$ cat src/rtl/voice_mixer_dac.sv
`default_nettype none
// ============================================================================
// Module  : voice_mixer_dac
// Brief   : Sums NUM_VOICES signed voice samples once per output period,
//           applies gain and saturation, and drives an offset-binary DAC word
//           with a clip flag, a sticky overrun flag and a peak-hold level meter.
// Revision: 1.0 - initial release
// ============================================================================
module voice_mixer_dac #(
    parameter int NUM_VOICES = 8,
    parameter int SAMPLE_W   = 16,
    parameter int DAC_W      = 16,
    parameter int CLK_DIV    = 2048,
    parameter int GAIN_SHIFT = 3,
    parameter int LED_W      = 8,
    parameter int PEAK_HOLD  = 4096,
    localparam int SEL_W     = (NUM_VOICES > 1) ? $clog2(NUM_VOICES) : 1
) (
    input  logic                clk,
    input  logic                reset,
    input  logic                mute,
    output logic [SEL_W-1:0]    voice_sel,
    input  logic [SAMPLE_W-1:0] voice_sample,
    output logic [DAC_W-1:0]    dac_out,
    output logic                sample_strobe,
    output logic [LED_W-1:0]    leds,
    output logic                clip,
    output logic                overrun
);

    localparam int c_acc_w  = SAMPLE_W + $clog2(NUM_VOICES) + 1;
    localparam int c_cnt_w  = $clog2(CLK_DIV);
    localparam int c_hold_w = $clog2(PEAK_HOLD + 1);
    localparam int c_mag_w  = DAC_W - 1;

    localparam logic signed [c_acc_w-1:0] c_lim_hi  = c_acc_w'(2 ** (DAC_W - 1) - 1);
    localparam logic signed [c_acc_w-1:0] c_lim_lo  = c_acc_w'(-(2 ** (DAC_W - 1)));
    localparam logic signed [DAC_W-1:0]   c_sat_max = {1'b0, {(DAC_W-1){1'b1}}};
    localparam logic signed [DAC_W-1:0]   c_sat_min = {1'b1, {(DAC_W-1){1'b0}}};
    localparam logic [DAC_W-1:0]          c_mid     = {1'b1, {(DAC_W-1){1'b0}}};

    typedef enum logic [1:0] {
        ST_IDLE   = 2'd0,
        ST_ACCUM  = 2'd1,
        ST_OUTPUT = 2'd2
    } state_t;

    state_t                     r_state;
    state_t                     w_state_next;
    logic [c_cnt_w-1:0]         r_tick_cnt;
    logic                       w_tick;
    logic                       w_last;
    logic [SEL_W-1:0]           r_voice_sel;
    logic signed [c_acc_w-1:0]  r_acc;
    logic signed [c_acc_w-1:0]  w_sample_ext;
    logic signed [c_acc_w-1:0]  w_shifted;
    logic                       w_over;
    logic                       w_under;
    logic signed [DAC_W-1:0]    w_sat;
    logic [DAC_W-1:0]           w_dac_word;
    logic                       w_clip_next;
    logic [c_mag_w-1:0]         w_mag;
    logic [DAC_W-1:0]           r_dac_out;
    logic                       r_strobe;
    logic                       r_clip;
    logic                       r_overrun;
    logic [c_mag_w-1:0]         r_peak;
    logic [c_hold_w-1:0]        r_hold;
    logic [LED_W-1:0]           w_leds;
    logic [LED_W-1:0]           r_leds;

    // Free-running sample-rate divider; it never waits on the mixer.
    assign w_tick = (r_tick_cnt == c_cnt_w'(CLK_DIV - 1));

    always_ff @(posedge clk or posedge reset) begin
        if (reset) begin
            r_tick_cnt <= '0;
        end else if (w_tick) begin
            r_tick_cnt <= '0;
        end else begin
            r_tick_cnt <= r_tick_cnt + 1'b1;
        end
    end

    assign w_last = (r_voice_sel == SEL_W'(NUM_VOICES - 1));

    always_ff @(posedge clk or posedge reset) begin
        if (reset) begin
            r_state <= ST_IDLE;
        end else begin
            r_state <= w_state_next;
        end
    end

    always_comb begin
        w_state_next = r_state;
        case (r_state)
            ST_IDLE:   if (w_tick) w_state_next = ST_ACCUM;
            ST_ACCUM:  if (w_last) w_state_next = ST_OUTPUT;
            ST_OUTPUT: w_state_next = ST_IDLE;
            default:   w_state_next = ST_IDLE;
        endcase
    end

    assign w_sample_ext = {{(c_acc_w-SAMPLE_W){voice_sample[SAMPLE_W-1]}}, voice_sample};

    always_ff @(posedge clk or posedge reset) begin
        if (reset) begin
            r_acc       <= '0;
            r_voice_sel <= '0;
        end else begin
            case (r_state)
                ST_IDLE: begin
                    if (w_tick) begin
                        r_acc       <= '0;
                        r_voice_sel <= '0;
                    end
                end
                ST_ACCUM: begin
                    r_acc       <= r_acc + w_sample_ext;
                    r_voice_sel <= w_last ? '0 : r_voice_sel + 1'b1;
                end
                default: ;
            endcase
        end
    end

    assign w_shifted = r_acc >>> GAIN_SHIFT;
    assign w_over    = (w_shifted > c_lim_hi);
    assign w_under   = (w_shifted < c_lim_lo);

    always_comb begin
        w_sat = w_shifted[DAC_W-1:0];
        if (w_over) begin
            w_sat = c_sat_max;
        end else if (w_under) begin
            w_sat = c_sat_min;
        end
    end

    assign w_dac_word  = mute ? c_mid : {~w_sat[DAC_W-1], w_sat[DAC_W-2:0]};
    assign w_clip_next = (w_over | w_under) & ~mute;

    // Negative full scale has no positive twin, so it folds onto the maximum.
    always_comb begin
        w_mag = w_sat[DAC_W-2:0];
        if (mute) begin
            w_mag = '0;
        end else if (w_sat[DAC_W-1]) begin
            w_mag = (w_sat == c_sat_min) ? {c_mag_w{1'b1}} : (~w_sat[DAC_W-2:0] + 1'b1);
        end
    end

    always_ff @(posedge clk or posedge reset) begin
        if (reset) begin
            r_dac_out <= c_mid;
            r_strobe  <= 1'b0;
            r_clip    <= 1'b0;
            r_peak    <= '0;
            r_hold    <= '0;
        end else begin
            r_strobe <= 1'b0;
            if (r_state == ST_OUTPUT) begin
                r_dac_out <= w_dac_word;
                r_strobe  <= 1'b1;
                r_clip    <= w_clip_next;
                if (w_mag > r_peak) begin
                    r_peak <= w_mag;
                    r_hold <= '0;
                end else if (r_hold < c_hold_w'(PEAK_HOLD - 1)) begin
                    r_hold <= r_hold + 1'b1;
                end else begin
                    r_peak <= r_peak >> 1;
                end
            end
        end
    end

    always_ff @(posedge clk or posedge reset) begin
        if (reset) begin
            r_overrun <= 1'b0;
        end else if (w_tick && (r_state != ST_IDLE)) begin
            r_overrun <= 1'b1;
        end
    end

    // Each LED doubles the threshold of the one below it.
    for (genvar gi = 0; gi < LED_W; gi++) begin : g_led
        assign w_leds[gi] = (r_peak >= (c_mag_w'(1) << (DAC_W - 1 - LED_W + gi)));
    end

    always_ff @(posedge clk or posedge reset) begin
        if (reset) begin
            r_leds <= '0;
        end else begin
            r_leds <= w_leds;
        end
    end

    assign voice_sel     = r_voice_sel;
    assign dac_out       = r_dac_out;
    assign sample_strobe = r_strobe;
    assign clip          = r_clip;
    assign overrun       = r_overrun;
    assign leds          = r_leds;

endmodule
`default_nettype wire

$ cat config.mk
export PLATFORM = asap7
export DESIGN_NAME = voice_mixer_dac
export DESIGN_NICKNAME = d
export VERILOG_FILES = /design/src/rtl/voice_mixer_dac.sv
export SDC_FILE = /design/constraint.sdc
export NUM_CORES = 1
export LEC_CHECK = 0
export BUFFER_PORTS_ARGS = -buffer_cell BUFx2_ASAP7_75t_R
export CORE_AREA = 1 1 19.7 23.6
export CORNER = WC
export CTS_CLUSTER_SIZE = 16
export DETAILED_ROUTE_END_ITERATION = 8
export DIE_AREA = 0 0 20.7 24.6
export GPL_ROUTABILITY_DRIVEN = 0
export SYNTH_ARGS = -nofsm -noshare
export SYNTH_HDL_FRONTEND = slang
export SYNTH_SLANG_ARGS = --single-unit
export TNS_END_PERCENT = 10
$ cat constraint.sdc
# times in ps, capacitances in fF
create_clock -name clk -period 2250 [get_ports clk]
set_clock_uncertainty 15 [all_clocks]
set_input_delay 675 -clock clk [delete_from_list [all_inputs] [get_ports clk]]
set_output_delay 675 -clock clk [all_outputs]
set_load 5 [all_outputs]
# Yosys cells after proc, flatten, opt, wreduce, memory -nomap -nowiden
# Cells that the tools add are included.
# word_totals
out_inout_bits,30
wordCells,70
register_bits,91
input_bits,19
# op_classes
reduce_logical,9
eq_ne,8
mux,20
n_lt_le_gt_ge,12
n_addsub,5
bitwise_logic,5
# ops
cell,n
$mux 15,5
$mux 16,3
$pmux 20 s2,1
$mux 13,2
$add 20x16->20,1
$mux 20,1
$gt 17x16->1 const B,1
$lt 17x16->1 const B,1
$eq 16x16->1 const B,1
$add 15x1->15 const B,1
$ge 15x10->1 const B,1
$ge 15x11->1 const B,1
$ge 15x12->1 const B,1
$ge 15x13->1 const B,1
$ge 15x14->1 const B,1
$ge 15x15->1 const B,1
$ge 15x8->1 const B,1
$ge 15x9->1 const B,1
$gt 15x15->1,1
$not 15->15,1
$add 13x1->13 const B,1
$lt 13x12->1 const B,1
$add 11x1->11 const B,1
$eq 11x11->1 const B,1
18 further kinds,28

# Longest topological paths before layout
# Gate-level depths: netlist (run 1).
# logic_depth
ltp_word,11
depth_mapped,17
ltp_nobuf,17

# Least setup slack after synthesis (run 1)
# OpenSTA, ideal clock, no wires.
# synth_path
path_kind,input-to-reg
startpoint,input voice_sample[0]
endpoint,register r_acc[18]
path_buffers,0
arrival_ps,1296.0
required_ps,2200.8
setup_slack_ps,904.8
stages,16
setup_ps,34.2
path_cell_list,NAND2x1 -> FAx1 -> INVx1 -> FAx1 -> FAx1 -> INVx1 -> MAJx2 -> AO221x1 -> AO21x1 -> AO31x2 -> AO221x1 -> AO31x2 -> MAJx2 -> OA211x2 -> NOR3x1 -> OA22x2
# synth_between
elab_chain_len,2
# synth_rtl
item,line,rtl
from (decl),23,"input logic [SAMPLE_W-1:0] voice_sample,"
$add 20x16->20,120,r_acc <= r_acc + w_sample_ext;
$pmux 20 s2,112,case (r_state)
to (signal assigned),120,
to (decl),54,logic signed [c_acc_w-1:0] r_acc;
# No other way between the ends.
# A chain may end at the register's enable or synchronous reset.

# Final worst setup path (run 1)
# layout_path
startpoint,input mute
endpoint,register r_peak[13]
# layout_between
elab_chain_len,4
word_cells_on_any_way,5
classes_between,1 x order compare; 1 x eq/ne; 2 x mux; 1 x reduce/logical
# layout_rtl
item,line,rtl
from (decl),21,"input logic mute,"
$mux 15 (*),147,if (mute) begin
$gt 15x15->1,167,if (w_mag > r_peak) begin
$ne 2x2->1 (no line),--,
$reduce_and 2->1 (no line),--,
to (signal assigned),168,r_peak <= w_mag;
to (signal assigned),173,r_peak <= r_peak >> 1;
to (decl),67,logic [c_mag_w-1:0] r_peak;
# Every way passes the cells marked *; elsewhere a longest branch is shown, timed or not.

==> metrics, run 1 <==
Top FF cell, synth=DFFASRHQNx1; Via density=roughly 7.1; Post-Synthesis Cell Area=roughly 100 sq um; WL final=around 2.2 mm; leading area contributor after synthesis=DFFASRHQNx1; Final Cycle Share=0.626; Sink Count=between 90 and 100; clock buffer count from CTS=9; die area=between 500 and 600 sq um; maximum vdd ir drop=around 260 uV; final setup vio count=0; clock root buffer=BUFx8; TritonRoute pass-1 iters=4; IO buf count=48; nets@finish=about 890; Antenna Nets Post-Route=0; CP Launch Type=input port; CP max FO=24; Post-Route Setup TNS=0 ps; routed len/inst=between 2 and 2.5 um; final number of hold-violating endpoints=0; Clock Path Buffers=2; cell count after synthesis=about 780; P&R area growth vs syn=10.1%; TritonCTS clock tree=built; final cell count without fillers=1,043; warnings from Yosys=1; Final Max Slew Viols=0; post-cts sizing count=0; diode count=0; static leakage=between 1 and 1.5 uW; num rows=83; P per Cell Area=about 530 nW/um^2; CTS Hold Bufs=0; Power, Total=~60 uW; # H-tree levels=3; Mean Syn Cell Area=between 0.1 and 0.15 sq um; CTS clk-pin slew, worst paths=between 30 and 40 ps; Fmax=around 710 MHz; class of the worst hold path=flop to flop; cell with the most instances after synthesis=INVx1; Setup Fix Bufs, Post-CTS=0; Final HPWL DP=~1.7 mm; first-pass GRT wire length=~3.5 mm; RSZ-0062 raised after global routing=false; total grt overflow=0; via count=around 7.4k; post-synthesis sequential area ratio=0.333; Post-synth top cells=INVx1 (95), DFFASRHQNx1 (91), AO21x1 (58); max_slew headroom=0.204; starting density of the core=0.248; Async SR Flop Fraction=1.00; Yosys top cell area share=0.333; Skew-Pair Late Insertion Delay=slightly above 80 ps; pin count of the biggest net entering global routing=51; Yosys reg bits=between 90 and 100; outcome=finished, final reports clean; GRT Resource Usage Total=0.0522; Cell variety after synth=43; Die W=slightly above 20 um; DRT iter0 DRCs=approximately 140; DRC=0; Max-Cap Viols=0; Core Area=between 400 and 500 sq um; Die Ht=~25 um; CP Class=input port to flop; Setup crit end kind=flop; Synth area leaders=DFFASRHQNx1 (33%), AO21x1 (4.9%), OAI21x1 (4.4%); required time of the critical path=between 2000 and 2500 ps; Final min period=between 1000 and 1500 ps; layout cell share with drive strength beyond 1=0.308; vias in the first global route=6,596; CP arrival=1440 ps; Top Ports=slightly below 50; Slew @ Worst Pin=255 ps; Placed Cells=between 1k and 1.5k
## registers in the layout (all words and copies together), names as in the netlist
name	cells
clip	1
dac_out	16
leds	8
overrun	1
r_acc	20
r_hold	13
r_peak	15
r_state	2
r_tick_cnt	11
sample_strobe	1
voice_sel	3
## layout by cell type, fill, tap and decap left out, types with 6 or more instances in the layout
cell type,synthesis,final
AND4x1,10,10
DFFASRHQNx1,91,91
XOR2x2,11,11
TIEHIx1,1,91
OAI21x1,39,39
INVx1,95,93
BUFx8,0,9
AND2x2,36,36
AO21x1,58,58
AO22x1,11,11
OAI22x1,19,19
AO32x1,16,16
AO31x2,14,14
NAND2x1,30,30
OR3x1,36,36
XNOR2x2,23,23
MAJx2,14,14
AND3x1,40,40
OR2x2,16,16
NOR2x1,17,17
AO221x1,7,7
OA21x2,38,38
OA211x2,29,29
BUFx2,51,58
OR4x1,6,6
AOI21x1,17,17
## worst paths after layout
path / end / start / cells past startpoint / slack (ps)
setup reg to reg: r_peak[13] / r_acc[19] / 14 / 1097
min in group asynchronous: r_hold[2] / reset / 2 / 611
max in group asynchronous: r_acc[9] / reset / 3 / 1423
hold reg to reg: dac_out[14] / dac_out[14] / 1 / 68
hold / removal: dac_out[14] / dac_out[14] / 1 / 68
setup / recovery: r_peak[13] / mute / 12 / 842
## final cells by class
class | count | area (sq um)
Clock inverter | 7 | 1.04
Timing Repair Buffer | 59 | 4.32
Sequential cell | 91 | 34.5
Fill cell | 1887 | 303
Multi-Input combinational cell | 523 | 59.4
Tie cell | 91 | 3.98
Inverter | 97 | 4.33
Tap cell | 166 | 4.84
Clock buffer | 9 | 1.57
## layer usage
layer | track usage | wire [um] | share of wire
M2 | 0.122 | 879 | 0.40
M3 | 0.108 | 1120 | 0.52
M4 | 0.0119 | 134 | 0.061
M5 | 0.0119 | 41 | 0.019
M6 | 0 | 0 | 0
M7 | 0 | 0 | 0
## power by group
part	internal [uW]	switching (uW)
logic	2.84	4.35
registers	23.3	0.00684
clock network	12.6	15.5
total	38.7	19.9
## critical path, cell delays in order
cell and delay, ps:
BUFx2 60, INVx1 122, AND2x2 77, AO22x1 52, XNOR2x2 52, NAND2x1 13
OR5x1 72, OR4x1 84, OAI21x1 22, BUFx2 84, AO21x1 67, AO32x1 52
## cells by family (layout without fill, tap and decap cells)
logic type,count (synthesis),after routing,synth area share
compound gates,267,267,0.315
simple gates,205,205,0.183
xor+xnor,34,34,0.0527
flops,91,91,0.333
other cells,1,91,0.000422
buf+inv,161,172,0.0924
fa+ha+maj,17,17,0.0237
## metrics by stage
stage	worst slack [ps]	hold WS [ps]	area [sq um]	util
after CTS	850	69.2	114	0.273
after detailed placement	764	69.5	111	0.267
after global routing	826	71.8	114	0.273
final	842	67.8	114	0.273
after floorplan	905	64.4	107	-
after global placement	778	68.7	111	0.267
(Power assumes the default switching activity.)
==> run 2: changes to the inputs <==
- clock period: 2250 -> 1385 ps (I/O delays scaled with it)
==> metrics, run 2 (synthesis gave the netlist of run 1 again) <==
outcome=finished, final reports clean; TritonCTS clock tree=built; Final Max Slew Viols=0; starting density of the core=0.248; routed wire length on M4=around 130 um; Via density=slightly above 7; final setup vio count=0; Switching Share=0.338; nets@finish=~890; CP Launch Type=input port; FILL cells=roughly 1.9k; Final Cycle Share=0.803; M3 WL=roughly 1.2 mm; die area=between 500 and 600 sq um; Die W=just over 20 um; P&R area growth vs syn=10.1%; Worst Reg-to-Reg Cells=13; DRT iter0 DRCs=between 200 and 250; Sequential Power Share=0.392; Antenna Nets Post-Route=0; vias in the first global route=6,676; P per Cell Area=about 850 nW/um^2; Top Ports=49; Final HPWL DP=1.68 mm; TritonRoute pass-1 iters=4; CP max FO=17; static leakage=between 1 and 1.5 uW; Setup crit end kind=flop; Core Area=between 400 and 500 sq um; diode count=0; layout cell share with drive strength beyond 1=0.308; Final min period=roughly 1100 ps; wl on M2=~870 um; CP Class=input port to flop; Logic pwr share=0.131; Max-Cap Viols=0; hold slack=roughly 67 ps; IO buf count=between 40 and 50; max_slew headroom=0.187; max reg flops=20; WL final=~2.2 mm; commonest non-fill, non-tap cell in the layout=INVx1; Reg with most FFs=r_acc; cell depth of the worst min-delay path=1; # H-tree levels=3; final number of hold-violating endpoints=0; Skew-Pair Late Insertion Delay=82 ps; Post-Route Setup TNS=0 ps; final instance area=114 sq um; required time of the critical path=roughly 1400 ps; DRC=0; CTS Hold Bufs=0; clock root buffer=BUFx8; Fmax=899 MHz; clock buffer count from CTS=9; num rows=between 80 and 90; via count=7,365; post-cts sizing count=0; Sink Count=between 90 and 100; Clock Path Buffers=2; Power, Total=~100 uW; routed len/inst=around 2.1 um; Die Ht=between 20 and 25 um; Top Metal Used=M5; placed cell area=roughly 110 sq um; CP arrival=~1100 ps; CTS clk-pin slew, worst paths=30 ps; first-pass GRT wire length=~3.5 mm; RSZ-0062 raised after global routing=false; pin count of the biggest net entering global routing=48; Internal=between 60 and 70 uW; Clk pwr share=0.477; Setup Fix Bufs, Post-CTS=0; Net Sw Power=~33 uW; Slew @ Worst Pin=roughly 260 ps; class of the worst hold path=flop to flop; total grt overflow=0; GRT Resource Usage Total=0.0525; maximum vdd ir drop=between 500 and 600 uV; most frequent cells in the layout=INVx1 (93), DFFASRHQNx1 (91), TIEHIx1 (91), AO21x1 (58), BUFx2 (58); Finished Core Util=0.273
==> run 2: cell types whose count changed in the layout (fill, tap and decap cells not counted) <==
cell / delta
CKINVDCx5p33: -1
CKINVDCx6p67: +1
INVx5: +1
INVx6: -1
==> run 2: layout make-up <==
cell class,count,area (sq um),share of cell area
timing repair buffer,59,4.32,0.0378
clock inverter,7,1.05,0.00921
sequential,91,34.5,0.303
multi-input combinational,523,59.4,0.521
tap,166,4.84,0.0424
inverter,97,4.33,0.0380
clock buffer,9,1.57,0.0138
tie,91,3.98,0.0349
==> run 2: path summary, 6_finish.rpt <==
path | startpoint | endpoint | slack (ps)
setup / recovery | mute | r_peak[8] | 272
hold / removal | dac_out[2] | dac_out[2] | 67
setup reg to reg | r_acc[19] | r_peak[8] | 305
hold reg to reg | dac_out[2] | dac_out[2] | 67
max in group asynchronous | reset | r_acc[14] | 808
min in group asynchronous | reset | r_hold[6] | 351
==> run 2: power by group through the flow <==
stage          clock (uW)  combinational, uW  sequential (uW)
4_1_cts              46.9               12.7             38.1
3_5_place_dp            0               12.7             39.1
6_report             46.3               12.7             38.1
5_1_grt              48.8               13.5             38.0
3_3_place_gp            0               12.7             39.1
2_1_floorplan           0               10.9             39.2
==> run 2: through the flow <==
| stage | std cells | setup WS, ps |
|---|---|---|
| 3_3_place_gp | 1027 | 200 |
| 2_1_floorplan | 866 | 299 |
| 6_report | 1043 | 272 |
| 5_1_grt | 1043 | 254 |
| 4_1_cts | 1043 | 273 |
| 3_5_place_dp | 1027 | 184 |
==> run 2: routing by layer <==
metal  GRT usage  vias to the layer above
M7             0                        -
M4        0.0135                       36
M6             0                        0
M5        0.0122                        0
M3         0.112                      281
M1             -                     2823
M2         0.116                     4225
==> run 2: worst max-delay path, cell delays in order <==
cell,delay [ps]
BUFx2,61
INVx1,100
BUFx2,74
AO32x1,69
AO32x1,58
OR5x1,61
OR4x1,83
OAI21x1,22
BUFx2,78
AO21x1,66
AO32x1,51
==> run 3: changes to the inputs <==
- ABC_AREA: unset -> 1
- CORE_AREA: 1 1 19.7 23.6 -> 1 1 19.9 23.8
- DIE_AREA: 0 0 20.7 24.6 -> 0 0 20.9 24.8
- clock period: 1385 -> 900 ps (I/O delays scaled with it)
==> metrics, run 3 <==
outcome=finished, final reports clean; Antenna Nets Post-Route=0; Synth area leaders=DFFASRHQNx1 (33%), OAI21x1 (12%), NAND2x1 (8.5%); TritonCTS clock tree=built; WL final=around 2.2 mm; Reg with most FFs=r_acc; final setup margin=around 35 ps; Setup WS pre-CTS=-29.7 ps; CP Launch Type=flop; Top FF cell, synth=DFFASRHQNx1; P&R area growth vs syn=12.9%; routed len/inst=around 1.9 um; DRT iter0 DRCs=154; Mean Syn Cell Area=between 0.1 and 0.15 sq um; Post-synth top cells=INVx1 (142), OAI21x1 (107), NAND2x1 (102); Crit. path cell count=18; Final Cycle Share=0.961; max reg flops=20; Final HPWL DP=1.72 mm; reg-to-reg slack, setup=~35 ps; required time of the critical path=roughly 960 ps; warnings from Yosys=1; most frequent cells in the layout=INVx1 (140), OAI21x1 (107), NAND2x1 (102), DFFASRHQNx1 (91), TIEHIx1 (91); M3 WL=approximately 1.1 mm; worst path cell trace=INVx3 > OAI21x1 > OAI21x1 > NAND2x2 > NOR2x2 > NAND2x2 > BUFx4f > OAI21x1 > OAI21x1 > XOR2x2 > NAND2x1 > OR2x2 > NOR3x1 > AOI21x1 > OAI21x1 > BUFx8 > NAND2x1 > OAI21x1; final cell count without fillers=roughly 1.1k; CP Class=flop to flop; Cell variety after synth=36; Via density=roughly 6.3; cell depth of the worst min-delay path=1; max_slew headroom=0.317; wl on M2=844 um; class of the worst hold path=flop to flop; cell count after synthesis=around 830; CP delay by family, top=simple AND/OR/NAND/NOR gates; diode count=0; Setup crit end kind=flop; Worst Reg-to-Reg Cells=18; IO buf count=48; crit-path max cell delay=about 120 ps; starting density of the core=0.246; first-pass GRT wire length=roughly 3.5 mm; clock buffer count from CTS=9; final number of hold-violating endpoints=0; Sink Count=between 90 and 100; Skew-Pair Late Insertion Delay=between 80 and 90 ps; leading area contributor after synthesis=DFFASRHQNx1; hold slack=~67 ps; P per Cell Area=around 1300 nW/um^2; Final min period=roughly 860 ps; Crit-path slowest cell=DFFASRHQNx1; pin count of the biggest net entering global routing=between 50 and 60; worst path bufs/invs=3; TritonRoute pass-1 iters=4; commonest non-fill, non-tap cell in the layout=INVx1; num rows=84; Async SR Flop Fraction=1.00; via count=approximately 7k; layout cell share with drive strength beyond 1=0.235; final setup vio count=0; vias in the first global route=~6.7k; Clock Path Buffers=2; Post-Synthesis Cell Area=about 110 sq um; Core Area=approximately 430 sq um; Top Ports=49; post-synthesis sequential area ratio=0.328; Yosys reg bits=91; Die W=about 21 um; routed wire length on M4=154 um; Yosys top cell area share=0.328; Final Max Slew Viols=0; most frequent CP cell=OAI21x1; # H-tree levels=3; CTS clk-pin slew, worst paths=32 ps; Fmax=between 1000 and 1500 MHz; CP max FO=29; CP arrival=922 ps; cell with the most instances after synthesis=INVx1; total grt overflow=0; Slew @ Worst Pin=around 220 ps; static leakage=approximately 1.4 uW; die area=approximately 520 sq um; RSZ-0062 raised after global routing=true; Max-Cap Viols=0; DRC=0; nets@finish=976; Placed Cells=roughly 1.1k; GRT Resource Usage Total=0.0521; clock root buffer=BUFx8; maximum vdd ir drop=614 uV; Die Ht=~25 um
-- run 3: cell types whose count changed after synthesis, moves of 31 or more --
cell / change
NAND2x1: +72
OAI21x1: +68
INVx1: +47
AND3x1: -31
NOR2x1: +31
-- run 3: timing repair --
item                                    CTS  global route
endpoints found under the setup margin    0            28
setup buffers                             0             2
hold buffers                              0             0
gates resized for setup                   0             8
-- run 3: area by class of cell --
type / count / area [sq um]
multi-input cells: 535 / 59.8
well taps: 168 / 4.90
inverters: 144 / 6.43
fillers: 1925 / 309
repair buffers: 82 / 6.49
flip-flops and latches: 91 / 34.5
tie cells: 91 / 3.98
clock buffers: 9 / 1.57
clock inverters: 7 / 1.27
-- run 3: logic make-up (layout without fill, tap and decap cells) --
| family | after synthesis | count (layout) | share of synthesized area |
|---|---|---|---|
| xor+xnor | 54 | 54 | 0.0825 |
| compound gates | 238 | 238 | 0.259 |
| buf+inv | 200 | 242 | 0.104 |
| simple gates | 237 | 237 | 0.216 |
| flops | 91 | 91 | 0.328 |
| other cells | 1 | 91 | 0.000415 |
| fa+ha+maj | 6 | 6 | 0.00956 |
-- run 3: path summary, 6_finish.rpt --
check                          start           end
setup reg to reg           r_acc[19]     r_peak[8]
setup / recovery           r_acc[19]     r_peak[8]
min in group asynchronous      reset  voice_sel[2]
hold reg to reg              overrun       overrun
hold / removal               overrun       overrun
max in group asynchronous      reset     r_peak[6]
-- run 3: routing by layer --
metal  up-vias  track usage  part of all wire
M7           -            0                 0
M6           0            0                 0
M5           0      0.00981             0.018
M4          37       0.0125             0.071
M3         320        0.110              0.52
M2        3989        0.119              0.39
M1        2778            -                 -
-- run 3: power breakdown --
group          leakage (uW)  internal (uW)  switching [uW]
clock network        0.0470           32.2            42.1
registers             0.173           52.9               0
logic                  1.16           7.60            13.3
total                  1.38           92.7            55.4
-- run 3: through the flow --
stage	power, uW	util	TNS (ps)	cell area (sq um)
after floorplan	73.4	-	0	109
after global placement	76.4	0.271	-25.7	116
after detailed placement	76.6	0.271	-42.4	116
after CTS	150	0.277	0	119
after global routing	155	0.278	-3.37	119
final	150	0.278	0	119
